--- src/rtl/uart_tx.sv ---
// uart_tx: valid/ready byte input, asynchronous serial frame output.
// Frame: start, 8 data bits LSB first, optional parity, 1 or 2 stops.
module uart_tx #(
   parameter int clk_mhz   = 50,
   parameter int baud      = 115200,
   parameter int parity    = 0,
   parameter int stop_bits = 1
) (
   input  logic       clk,
   input  logic       rst_n,
   input  logic [7:0] data,
   input  logic       valid,
   output logic       ready,
   output logic       tx,
   output logic       busy
);

   localparam int DIV = (clk_mhz * 1_000_000) / baud;
   localparam int CW  = $clog2(DIV);
   localparam logic [CW-1:0] LAST = CW'(DIV - 1);
   localparam bit PAR_EN   = (parity != 0);
   localparam bit PAR_ODD  = (parity == 2);
   localparam bit TWO_STOP = (stop_bits == 2);

   typedef enum logic [2:0] {
      S_IDLE,
      S_START,
      S_DATA,
      S_PARITY,
      S_STOP
   } state_e;

   state_e        state_q, state_d;
   logic [CW-1:0] cnt_q, cnt_d;
   logic [2:0]    idx_q, idx_d;
   logic          stop_q, stop_d;
   logic [7:0]    shift_q, shift_d;
   logic          par_q, par_d;
   logic          tx_q, tx_d;
   logic          ready_q, ready_d;
   logic          busy_q, busy_d;
   logic          accept;
   logic          bit_end;

   assign accept  = valid && ready_q;
   assign bit_end = (cnt_q == LAST);

   assign tx    = tx_q;
   assign ready = ready_q;
   assign busy  = busy_q;

   always_ff @(posedge clk or negedge rst_n) begin
      if (!rst_n) begin
         state_q <= S_IDLE;
         cnt_q   <= '0;
         idx_q   <= '0;
         stop_q  <= 1'b0;
         shift_q <= '0;
         par_q   <= 1'b0;
         tx_q    <= 1'b1;
         ready_q <= 1'b1;
         busy_q  <= 1'b0;
      end else begin
         state_q <= state_d;
         cnt_q   <= cnt_d;
         idx_q   <= idx_d;
         stop_q  <= stop_d;
         shift_q <= shift_d;
         par_q   <= par_d;
         tx_q    <= tx_d;
         ready_q <= ready_d;
         busy_q  <= busy_d;
      end
   end

   always_comb begin
      state_d = state_q;
      idx_d   = idx_q;
      stop_d  = stop_q;
      shift_d = shift_q;
      par_d   = par_q;
      // Counter reloads at every bit boundary and rests at zero in idle.
      if (state_q == S_IDLE || bit_end) begin
         cnt_d = '0;
      end else begin
         cnt_d = cnt_q + 1'b1;
      end
      unique case (state_q)
         S_IDLE: begin
            if (accept) begin
               state_d = S_START;
               shift_d = data;
               par_d   = ^data;
               idx_d   = '0;
               stop_d  = 1'b0;
            end
         end
         S_START: begin
            if (bit_end) begin
               state_d = S_DATA;
            end
         end
         S_DATA: begin
            if (bit_end) begin
               shift_d = {1'b0, shift_q[7:1]};
               idx_d   = idx_q + 1'b1;
               if (idx_q == 3'd7) begin
                  state_d = PAR_EN ? S_PARITY : S_STOP;
               end
            end
         end
         S_PARITY: begin
            if (bit_end) begin
               state_d = S_STOP;
            end
         end
         S_STOP: begin
            if (bit_end) begin
               if (!TWO_STOP || stop_q) begin
                  state_d = S_IDLE;
               end else begin
                  stop_d = 1'b1;
               end
            end
         end
         default: begin
            state_d = S_IDLE;
         end
      endcase
   end

   // Outputs follow the next state so they change on the same edge.
   always_comb begin
      tx_d    = 1'b1;
      ready_d = 1'b0;
      busy_d  = 1'b1;
      unique case (state_d)
         S_IDLE: begin
            ready_d = 1'b1;
            busy_d  = 1'b0;
         end
         S_START: begin
            tx_d = 1'b0;
         end
         S_DATA: begin
            tx_d = shift_d[0];
         end
         S_PARITY: begin
            tx_d = par_q ^ PAR_ODD;
         end
         S_STOP: begin
            tx_d = 1'b1;
         end
         default: begin
            tx_d = 1'b1;
         end
      endcase
   end

endmodule
--- config.mk ---
export PLATFORM = ihp-sg13g2
export DESIGN_NAME = uart_tx
export DESIGN_NICKNAME = d
export VERILOG_FILES = /design/src/rtl/uart_tx.sv
export SDC_FILE = /design/constraint.sdc
export NUM_CORES = 1
export LEC_CHECK = 0
export BUFFER_PORTS_ARGS = -buffer_cell sg13g2_buf_2
export CAP_MARGIN = 20
export CORE_UTILIZATION = 52
export CTS_BUF_LIST = sg13g2_buf_8 sg13g2_buf_16
export DETAILED_ROUTE_END_ITERATION = 16
export PLACE_DENSITY = 0.84
export SYNTH_ARGS = -nofsm -noshare
export SYNTH_HDL_FRONTEND = slang
export SYNTH_SLANG_ARGS = --single-unit
--- constraint.sdc ---
create_clock -name clk -period 1 [get_ports clk]
set_input_delay 0.05 -clock clk [delete_from_list [all_inputs] [get_ports clk]]
set_output_delay 0.05 -clock clk [all_outputs]
set_load 0.005 [all_outputs]
==> impl_metrics.py, run 1 <==
metrics = {
    "pwr": {
        "power.density_cell_area_nw_per_um2": 1030,
        "combPwrFrac_pct": 16.6,
        "p_seq_share_pct": 63.1,
        "p_sw_uw": 629,
        "worst_ir_drop_vdd_v": 0.0101,
        "cellLeakagePower_uw": 0.108,
        "share_clk_of_total_power_pct": 20.4,
        "switching_share_pct": 20.4,
        "internal-power_uw": 2450,
    },
    "layout": {
        "drive_gt1_share_pct": 23.7,
        "n_fill_cell": 194,
        "syn_to_final_growth_pct": 21.6,
        "finalNetCount": 201,
        "n_antenna_cell": 0,
    },
    "worst_setup_path": {
        "timing.critical_path.required_ns": 1.02,
        "worst_r2r_path_depth": 6,
        "path_delay_family": "simple AND/OR/NAND/NOR gates",
        "crit_path_cell_trace": "and4_2 -> and3_2 -> buf_8 -> nand3_1 -> xor2_1 -> nor2_1",
        "worstSetupEndpoint": "idx_q[1]",
        "cp.buffers_inverters": 1,
        "timing.critical_path.depth": 6,
        "r2r_end": "idx_q[1]",
        "setup.reg_to_reg.worst_slack_ns": -0.11,
        "timing.setup.critical_path_class": "flop to flop",
        "worst-path-max-fanout": 6,
        "critPathSlowestCell": "sg13g2_dfrbpq_1",
        "worst_path_largest_cell_delay_ns": 0.20,
        "first_element_of_the_critical_path": "cnt_q[8]",
        "worstSetupStartpointType": "flop",
        "endpoint_kind": "flop",
        "r2r_start": "cnt_q[8]",
        "worst-endpoint-arrival_ns": 1.14,
    },
    "cts": {
        "ctsHtreeMaxLevel": 2,
        "clock-sinks": 27,
        "buffer_type_at_the_clock_tree_root": "sg13g2_buf_8",
        "cts_max_path_buffers": 2,
        "post_cts_hold_buffer_count": 0,
        "tritoncts_clock_tree": "built",
        "insertion_delay_ns": 0.14,
        "clock_pin_transition_on_the_worst_setup_and_hold_timing_paths_ns": 0.03,
        "cts_made_buffers": 5,
    },
    "sta": {
        "maxSlewHeadroom_pct": 90.6,
        "max_freq_mhz": 899,
        "layout_worst_path_cycle_share_pct": 111,
        "fin_worst_hold_slack_ns": 0.118,
        "max_slew_violations": 0,
        "grt_setup_unrepaired": "yes",
        "final_period_minus_worst_setup_slack_ns": 1.11,
        "setup_viol": 12,
        "setup_slack_ns": -0.113,
        "clock_skew_ns": 0.00265,
        "tightestPinTransition_ns": 0.235,
        "hold_viol_final": 0,
        "fanout_violations": 0,
    },
    "floorplan": {
        "core.rowCount": 17,
        "ios": 14,
        "core_region_area_um2": 4380,
        "tapCellCount": 0,
        "initial_core_util_pct": 56.3,
        "floorplan.die.width_um": 104,
        "fp.dieH_um": 104,
        "area_of_the_die_um2": 10800,
    },
    "drt": {
        "highest-signal-layer": "Metal4",
        "wl_per_cell_um": 21.8,
        "wirelength_metal2_mm": 2.17,
        "drtIter0Drc": 112,
        "routed_wl_metal4_um": 320,
        "drt_pass1_iterations": 4,
        "vias_per_cell": 6.09,
        "routed-wl-metal3_mm": 1.64,
        "antenna_viol_nets_final": 0,
        "routed_wl_mm": 4.14,
        "detailroute.via_count": 1157,
        "post-route-drc-count": 0,
    },
    "grt": {
        "antenna_found_initial": 0,
        "globalRouteOverflowTotal": 0,
        "grt_first_pass_wirelength_mm": 6.65,
        "grt_pass1_vias": 1120,
        "grt_max_degree": 9,
        "grtUsageTotal_pct": 5.61,
    },
    "synthesis": {
        "postSynthCellCount": 139,
        "mapped_cell_area_um2": 2460,
        "number_of_synthesized_register_bits": 27,
        "synth_cell_type_count": 34,
        "synthesis.yosys.warnings": 1,
        "sequential_area_share_after_synthesis_pct": 53.7,
        "postSynthNetCount": 150,
        "post_synthesis_area_per_instance_um2": 17.7,
    },
    "placed_design": {
        "place.port_buffers": 13,
        "post-dp-hpwl_mm": 2.96,
        "placement.setup.worst_slack_ns": -0.0855,
        "gp_congestion": 0.463,
    },
    "min_path": {
        "timing.hold.worst.class": "input pin to flop",
    },
    "status": {
        "violations": "negative setup slack",
        "run_status": "finished, violations left",
    },
    "job": {
        "max_cap_violations": 0,
    },
}
[synth_stat cells (all sizes together)]
| cell type | instances | area, um2 |
|---|---|---|
| and4 | 2 | 30.8 |
| nand3 | 5 | 45.4 |
| a22oi | 9 | 97.6 |
| mux2 | 1 | 18.1 |
| or4 | 1 | 14.5 |
| xor2 | 6 | 87.1 |
| and3 | 2 | 25.4 |
| nor3 | 5 | 52.6 |
| nor4 | 1 | 21.8 |
| inv | 9 | 49.0 |
| xnor2 | 11 | 160 |
| a21oi | 4 | 41.7 |
| nor2b | 3 | 30.8 |
| nand2b | 3 | 27.2 |
| dfrbpq | 27 | 1320 |
| a221oi | 1 | 14.5 |
| o21ai | 3 | 27.2 |
| nand2 | 14 | 102 |
| and2 | 3 | 29.0 |
| or2 | 2 | 20.0 |
| nor2 | 17 | 127 |
| a21o | 2 | 25.4 |
| buf | 5 | 61.7 |
| nand4 | 3 | 32.7 |
[logic make-up (layout without fill, tap and decap cells)]
logic type | after synthesis | in the layout | synth area share [%]
mux | 1 | 1 | 0.736
compound gates | 19 | 19 | 8.38
buf+inv | 14 | 65 | 4.49
xor+xnor | 17 | 17 | 10.0
simple gates | 61 | 61 | 22.7
flops | 27 | 27 | 53.7
[worst min-delay path: stages]
cell	delay [ns]
sg13g2_buf_2	0.06
sg13g2_a22oi_1	0.06
sg13g2_nand2_1	0.03
[per-stage QoR]
step	setup TNS [ns]	instance area [um2]	utilization, %	total power [uW]	instances
global placement	-0.108	2750	62.9	2380	176
detailed placement	-0.570	2750	62.9	2410	176
finish	-0.652	3000	68.4	3080	190
CTS	-0.0859	2920	66.7	3050	185
floorplan	-0.0360	2470	-	2220	139
global route	-1.87	3000	68.4	3220	190
[power by group through the flow]
stage                     Combinational, uW  Sequential (uW)  Clock (uW)
after detailed placement                477             1940           0
final                                   510             1940         629
after floorplan                         295             1920           0
after CTS                               488             1930         632
after global routing                    568             1970         690
after global placement                  454             1930           0
[final cells by class]
| cell class | instances | area [um2] | area share (%) |
|---|---|---|---|
| clock buffer | 5 | 118 | 3.94 |
| clock inverter | 2 | 10.9 | 0.363 |
| inverter | 9 | 50.8 | 1.70 |
| multi-input combinational | 98 | 1060 | 35.5 |
| sequential | 27 | 1330 | 44.5 |
| timing repair buffer | 49 | 421 | 14.1 |
[worst min path at each step]
stage                     slack, ns          to  startpoint  depth (start not counted)
final                          0.12  shift_q[3]     data[3]                          3
after global routing           0.11  shift_q[5]     data[5]                          3
after CTS                      0.11  shift_q[5]     data[5]                          3
after detailed placement       0.27  shift_q[3]     data[3]                          3
after global placement         0.26  shift_q[6]     data[6]                          3
after floorplan                0.15        busy       rst_n                          0
[layout by cell type, fill, tap and decap left out, types with 2 or more instances in the layout]
master and n:
sg13g2_inv_1 10, sg13g2_nor2_1 14, sg13g2_a21o_1 2, sg13g2_buf_2 14
sg13g2_nor3_2 2, sg13g2_a21oi_1 3, sg13g2_nand2_2 5, sg13g2_buf_1 32
sg13g2_buf_8 7, sg13g2_nor3_1 3, sg13g2_dfrbpq_2 5, sg13g2_nand4_1 3
sg13g2_a22oi_1 9, sg13g2_nand2b_1 3, sg13g2_nor2_2 3, sg13g2_dfrbpq_1 22
sg13g2_xnor2_1 11, sg13g2_o21ai_1 3, sg13g2_xor2_1 6, sg13g2_nand2_1 9
sg13g2_and2_1 2, sg13g2_nand3_1 5, sg13g2_nor2b_1 2
[metal layers]
layer,up-vias,global-route usage (%)
Metal1,593,-
Metal2,503,14.8
Metal3,61,8.11
Metal4,0,0.407
Metal5,-,0
[flip-flops by register name (all words and copies together) (netlist names)]
signal and count:
state_q 3, ready 1, busy 1, idx_q 3
par_q 1, shift_q 8, cnt_q 9, tx 1
[what timing repair did]
| action | in CTS | in global routing |
|---|---|---|
| pin swaps | 4 | 22 |
| setup buffers | 2 | 9 |
| gates resized for setup | 4 | 12 |
| endpoints found under the setup margin | 12 | 25 |
Power figures use the tool's default switching activity.
==> run 2: changes to the inputs <==
CORE_UTILIZATION = 39   (was 52)
PLACE_DENSITY = 0.67   (was 0.84)
==> run 2 against run 1 <==
Against the previous run:
- the run still ends with negative setup slack unresolved
- maximum frequency grew 6.2%
- design area shrank 0.12%
- critical path depth shrank 1
- critical path type unchanged
- largest cell class unchanged
- highest routed layer unchanged
==> impl_metrics.py, run 2 (same netlist as run 1, synthesis figures left out) <==
metrics = {
    "status": {
        "run_status": "finished, violations left",
        "violations": "negative setup slack",
    },
    "grt": {
        "grt_pass1_vias": 1136,
        "antenna_found_initial": 0,
        "grtUsageTotal_pct": 4.67,
        "globalRouteOverflowTotal": 0,
        "grt_max_degree": 9,
        "grt_first_pass_wirelength_mm": 6.60,
    },
    "layout": {
        "n_fill_cell": 349,
        "layout.cells.most_common": "sg13g2_buf_1",
        "n_antenna_cell": 0,
        "syn_to_final_growth_pct": 21.4,
        "finalNetCount": 203,
        "largest_registers_ranked_by_flip_flop_count": "cnt_q (9), shift_q (8)",
        "drive_gt1_share_pct": 21.4,
        "final_util_pct": 50.0,
        "layout.cells.most_common_list": "sg13g2_buf_1, sg13g2_dfrbpq_1, sg13g2_buf_2",
        "fin_area_um2": 2990,
        "largest-register": "cnt_q",
        "largest_register_ffs": 9,
        "final-seq-area_um2": 1330,
        "multiInputGateArea_um2": 1050,
    },
    "sta": {
        "maxSlewHeadroom_pct": 90.5,
        "max_freq_mhz": 955,
        "setup_viol": 13,
        "setup_slack_ns": -0.0474,
        "final_period_minus_worst_setup_slack_ns": 1.05,
        "clock_skew_ns": 0.00363,
        "layout_worst_path_cycle_share_pct": 105,
        "fanout_violations": 0,
        "hold_viol_final": 0,
        "grt_setup_unrepaired": "yes",
        "max_slew_violations": 0,
        "tightestPinTransition_ns": 0.239,
    },
    "cts": {
        "insertion_delay_ns": 0.15,
        "tritoncts_clock_tree": "built",
        "ctsHtreeMaxLevel": 2,
        "cts_max_path_buffers": 2,
        "clock-sinks": 27,
        "buffer_type_at_the_clock_tree_root": "sg13g2_buf_8",
        "post_cts_hold_buffer_count": 0,
        "cts_made_buffers": 5,
        "clock_pin_transition_on_the_worst_setup_and_hold_timing_paths_ns": 0.03,
    },
    "pwr": {
        "switching_share_pct": 20.7,
        "combPwrFrac_pct": 16.2,
        "worst_ir_drop_vdd_v": 0.00834,
        "p_total_uw": 3090,
        "internal-power_uw": 2450,
        "p_sw_uw": 637,
        "share_clk_of_total_power_pct": 20.9,
        "power.density_cell_area_nw_per_um2": 1030,
        "cellLeakagePower_uw": 0.202,
        "p_seq_share_pct": 62.9,
    },
    "worst_setup_path": {
        "cp.buffers_inverters": 0,
        "timing.critical_path.required_ns": 1.01,
        "worstSetupEndpoint": "tx",
        "worst-path-max-fanout": 6,
        "worst_path_largest_cell_delay_ns": 0.21,
        "worstSetupStartpointType": "flop",
        "timing.setup.critical_path_class": "flop to flop",
        "path_delay_family": "simple AND/OR/NAND/NOR gates",
        "worst_r2r_path_depth": 5,
        "endpoint_kind": "flop",
        "timing.critical_path.depth": 5,
        "setup.reg_to_reg.worst_slack_ns": -0.05,
        "r2r_end": "tx",
        "r2r_start": "cnt_q[4]",
        "crit_path_cell_trace": "and4_2 -> and3_2 -> a22oi_1 -> or4_1 -> a22oi_1",
        "critPathSlowestCell": "sg13g2_or4_1",
        "cpMostUsedCell": "sg13g2_a22oi_1",
        "worst-endpoint-arrival_ns": 1.06,
        "first_element_of_the_critical_path": "cnt_q[4]",
    },
    "floorplan": {
        "fp.dieH_um": 114,
        "core.rowCount": 20,
        "tapCellCount": 0,
        "area_of_the_die_um2": 13100,
        "ios": 14,
        "floorplan.die.width_um": 114,
        "initial_core_util_pct": 41.2,
        "core_region_area_um2": 5990,
    },
    "drt": {
        "routed_wl_mm": 4.12,
        "post-route-drc-count": 0,
        "vias_per_cell": 5.78,
        "antenna_viol_nets_final": 0,
        "drt_pass1_iterations": 4,
        "drtIter0Drc": 59,
        "wl_per_cell_um": 21.4,
        "detailroute.via_count": 1109,
    },
    "placed_design": {
        "post-dp-hpwl_mm": 3.06,
        "place.port_buffers": 13,
        "gp_congestion": 0.477,
        "dpl_cell_area_um2": 2760,
    },
    "min_path": {
        "timing.hold.worst.class": "input pin to async pin",
    },
    "job": {
        "max_cap_violations": 0,
    },
}
run 2: cell types whose count changed in the layout (fill, tap and decap cells not counted), sizes merged:
cell | before | now
buf | 54 | 56
run 2: what timing repair did:
item	in CTS	in global routing
pin swaps	2	6
setup buffers	2	6
endpoints found under the setup margin	11	18
resized for setup	1	11
run 2: layer usage:
layer	global-route usage, %	vias to the layer above	routed length (um)
Metal5	0	-	0
Metal3	6.55	13	1580
Metal4	0	0	63
Metal2	12.9	497	2470
Metal1	-	599	-
run 2: cell type report:
type | count | share of cell area [%]
Multi-Input combinational cell | 98 | 35.1
Clock inverter | 2 | 0.364
Sequential cell | 27 | 44.5
Timing Repair Buffer | 51 | 14.4
Clock buffer | 5 | 3.94
Inverter | 9 | 1.64
run 2: worst min-delay path by stage:
stage	start	end	slack (ns)	depth (start not counted)
final	rst_n	cnt_q[4]	0.12	1
after global routing	rst_n	cnt_q[7]	0.12	1
after CTS	data[6]	shift_q[6]	0.11	3
after detailed placement	data[6]	shift_q[6]	0.27	3
after global placement	cnt_q[0]	cnt_q[0]	0.26	1
after floorplan	rst_n	busy	0.15	0
run 2: metrics by stage:
step / setup TNS (ns) / cells / hold WS [ns] / worst slack (ns)
floorplan: -0.0360 / 139 / 0.147 / -0.0360
global placement: -0.135 / 177 / 0.256 / -0.0261
detailed placement: -0.478 / 177 / 0.267 / -0.0722
CTS: -0.284 / 186 / 0.112 / -0.0424
global route: -1.40 / 192 / 0.119 / -0.113
finish: -0.467 / 192 / 0.118 / -0.0474
run 2: power by group through the flow:
stage               Combinational (uW)  Sequential (uW)  Clock, uW
finish                             499             1940        645
global route                       558             1970        695
CTS                                482             1930        656
detailed placement                 467             1950          0
global placement                   453             1940          0
floorplan                          295             1920          0
==> run 3: changes to the inputs <==
ABC_AREA = 1   (was unset)
==> run 3 against run 2 <==
Against the previous run:
- the flow still finishes with violations (negative setup slack)
- non-clock buffer count grew 10
- final cell count grew 17%
- utilization grew 5.1 points
- register-to-register slack gained 0.03 ns
- setup slack gained 0.030 ns
- die area grew 0.45%
- global-route usage grew 0.26 points
- design area grew 10%
- combinational power grew 12%
- sequential cell count is the same
- hold slack lost 0.0077 ns
- sequential share of layout area shrank 3.9 points
==> impl_metrics.py, run 3 <==
metrics = {
    "cts": {
        "clock_pin_transition_on_the_worst_setup_and_hold_timing_paths_ns": 0.03,
        "insertion_delay_ns": 0.15,
        "tritoncts_clock_tree": "built",
        "buffer_type_at_the_clock_tree_root": "sg13g2_buf_8",
        "cts_max_path_buffers": 2,
        "ctsHtreeMaxLevel": 2,
        "cts_made_buffers": 5,
        "clock-sinks": 27,
    },
    "synthesis": {
        "ys_top_cells_by_count": "sg13g2_dfrbpq_1, sg13g2_inv_1, sg13g2_nor2_1, sg13g2_nand2_1, sg13g2_nor3_1",
        "yosys.area.top_type_share_pct": 53.3,
        "sequential_area_share_after_synthesis_pct": 53.3,
        "synth_cell_type_count": 25,
        "mapped_cell_area_um2": 2480,
        "postSynthCellCount": 158,
        "yosysMostFrequentCell": "sg13g2_dfrbpq_1",
        "synthDominantAreaCellType": "sg13g2_dfrbpq_1",
        "number_of_synthesized_register_bits": 27,
        "synth-main-ff-cell": "sg13g2_dfrbpq_1",
        "postSynthNetCount": 169,
        "post_synthesis_area_per_instance_um2": 15.7,
        "post_synth_main_area_contributors": "sg13g2_dfrbpq_1, sg13g2_inv_1, sg13g2_nor2_1",
        "synthesis.yosys.warnings": 1,
    },
    "grt": {
        "globalRouteOverflowTotal": 0,
        "grtUsageTotal_pct": 4.93,
        "antenna_found_initial": 0,
        "grt_max_degree": 9,
        "grt_first_pass_wirelength_mm": 7.11,
        "grt_pass1_vias": 1230,
    },
    "sta": {
        "tightestPinTransition_ns": 0.228,
        "setup_viol": 5,
        "hold_viol_final": 0,
        "grt_setup_unrepaired": "yes",
        "maxSlewHeadroom_pct": 90.9,
        "final_period_minus_worst_setup_slack_ns": 1.02,
        "clock_skew_ns": 0.00340,
        "fanout_violations": 0,
        "setup_slack_ns": -0.0169,
        "max_slew_violations": 0,
        "max_freq_mhz": 983,
        "fin_worst_hold_slack_ns": 0.110,
        "layout_worst_path_cycle_share_pct": 102,
    },
    "floorplan": {
        "tapCellCount": 0,
        "fp.dieH_um": 115,
        "core.rowCount": 20,
        "core_region_area_um2": 5990,
        "ios": 14,
        "area_of_the_die_um2": 13200,
        "initial_core_util_pct": 41.4,
        "floorplan.die.width_um": 115,
    },
    "drt": {
        "wirelength_metal2_mm": 2.59,
        "vias_per_cell": 5.55,
        "antenna_viol_nets_final": 0,
        "detailroute.via_count": 1248,
        "drt_pass1_iterations": 4,
        "post-route-drc-count": 0,
        "routed_wl_mm": 4.62,
        "wl_per_cell_um": 20.5,
        "routed-wl-metal3_mm": 1.90,
        "routed_wl_metal4_um": 124,
        "drtIter0Drc": 33,
    },
    "pwr": {
        "p_sw_uw": 646,
        "combPwrFrac_pct": 18.1,
        "share_clk_of_total_power_pct": 20.6,
        "worst_ir_drop_vdd_v": 0.00693,
        "power.density_cell_area_nw_per_um2": 935,
        "internal-power_uw": 2440,
        "switching_share_pct": 21.0,
        "p_seq_share_pct": 61.3,
        "cellLeakagePower_uw": 0.186,
    },
    "placed_design": {
        "post-dp-hpwl_mm": 3.41,
        "place.port_buffers": 13,
        "placement.setup.worst_slack_ns": -0.0954,
        "placed_insts": 204,
        "gp_congestion": 0.482,
    },
    "worst_setup_path": {
        "critPathSlowestCell": "sg13g2_dfrbpq_2",
        "endpoint_kind": "flop",
        "r2r_end": "ready",
        "first_element_of_the_critical_path": "cnt_q[0]",
        "path_delay_family": "simple AND/OR/NAND/NOR gates",
        "r2r_start": "cnt_q[0]",
        "worst_path_largest_cell_delay_ns": 0.21,
        "setup.reg_to_reg.worst_slack_ns": -0.02,
        "worst_r2r_path_depth": 7,
        "worst-path-max-fanout": 4,
        "crit_path_cell_trace": "nand2_2 -> buf_1 -> nor3_2 -> nand3_1 -> nand2_2 -> nand3_1 -> nand2b_1",
        "worst-endpoint-arrival_ns": 1.04,
        "timing.critical_path.required_ns": 1.02,
        "timing.setup.critical_path_class": "flop to flop",
        "worstSetupStartpointType": "flop",
        "cp.buffers_inverters": 1,
    },
    "status": {
        "violations": "negative setup slack",
        "run_status": "finished, violations left",
    },
    "layout": {
        "drive_gt1_share_pct": 32.9,
        "layout.cells.most_common": "sg13g2_buf_1",
        "largest_register_ffs": 9,
        "syn_to_final_growth_pct": 33.0,
        "final_util_pct": 55.1,
        "largest-register": "cnt_q",
        "largest_registers_ranked_by_flip_flop_count": "cnt_q (9), shift_q (8)",
        "post_layout_nonfiller_instances": 225,
        "n_antenna_cell": 0,
        "layout.cells.most_common_list": "sg13g2_buf_1, sg13g2_inv_1, sg13g2_nor2_1, sg13g2_dfrbpq_1, sg13g2_buf_2",
        "finalNetCount": 236,
    },
    "job": {
        "max_cap_violations": 0,
    },
    "min_path": {
        "hold_path.startpoint": "data[7]",
        "timing.hold.worst.class": "input pin to flop",
        "hold-path-cell-count": 3,
        "hold-path-endpoint": "shift_q[7]",
    },
}
[run 3: cells by family (layout without fill, tap and decap cells)]
family | after synthesis | after routing | synth area share [%]
AO/OA/AOI/OAI | 22 | 22 | 9.06
flip-flops | 27 | 27 | 53.3
buffers and inverters | 31 | 98 | 7.68
AND/OR/NAND/NOR | 70 | 70 | 25.1
multiplexers | 1 | 1 | 0.732
XOR/XNOR | 7 | 7 | 4.10
[run 3: tightest hold or removal path, stage by stage]
cell and delay [ns]:
sg13g2_buf_2 0.06, sg13g2_inv_1 0.04, sg13g2_o21ai_1 0.06
[run 3: layout make-up]
| class | count | area (um2) |
|---|---|---|
| fillers | 345 | 2690 |
| flip-flops and latches | 27 | 1340 |
| multi-input cells | 100 | 1050 |
| repair buffers | 61 | 584 |
| inverters | 30 | 191 |
| clock buffers | 5 | 118 |
| clock inverters | 2 | 10.9 |
[run 3: power by group through the flow]
stage	sequential (uW)	clock (uW)	combinational [uW]
after global placement	1880	0	466
after floorplan	1880	0	268
after CTS	1890	655	519
after detailed placement	1890	0	481
after global routing	1910	692	622
final	1890	636	557
[run 3: repair_timing]
action | in CTS | in global routing
pin swaps | 8 | 18
setup buffers | 7 | 7
endpoints found under the setup margin | 15 | 21
hold buffers | 0 | 0
resized for setup | 14 | 23
endpoints found under the hold margin | 0 | 0
[run 3: worst max path at each step]
stage                       endpoint  slack, ns  cells after the start
after global placement    shift_q[5]      -0.01                      6
after detailed placement  shift_q[4]       -0.1                      6
final                          ready      -0.02                      7
after floorplan             idx_q[1]     0.0003                      6
after CTS                 shift_q[5]     -0.009                      8
after global routing           ready      -0.11                      7
[run 3: metal layers]
layer	track usage (%)	up-vias	part of all wire, %
Metal5	0	-	0
Metal4	0	0	2.7
Metal3	7.48	24	41
Metal2	12.9	554	56
Metal1	-	670	-
[run 3: stage by stage]
step | total power (uW) | setup TNS [ns] | cell area [um2]
global placement | 2350 | -0.0191 | 2880
CTS | 3060 | -0.0125 | 3130
floorplan | 2140 | 0 | 2500
finish | 3080 | -0.0624 | 3300
detailed placement | 2370 | -0.607 | 2880
global route | 3220 | -1.04 | 3300
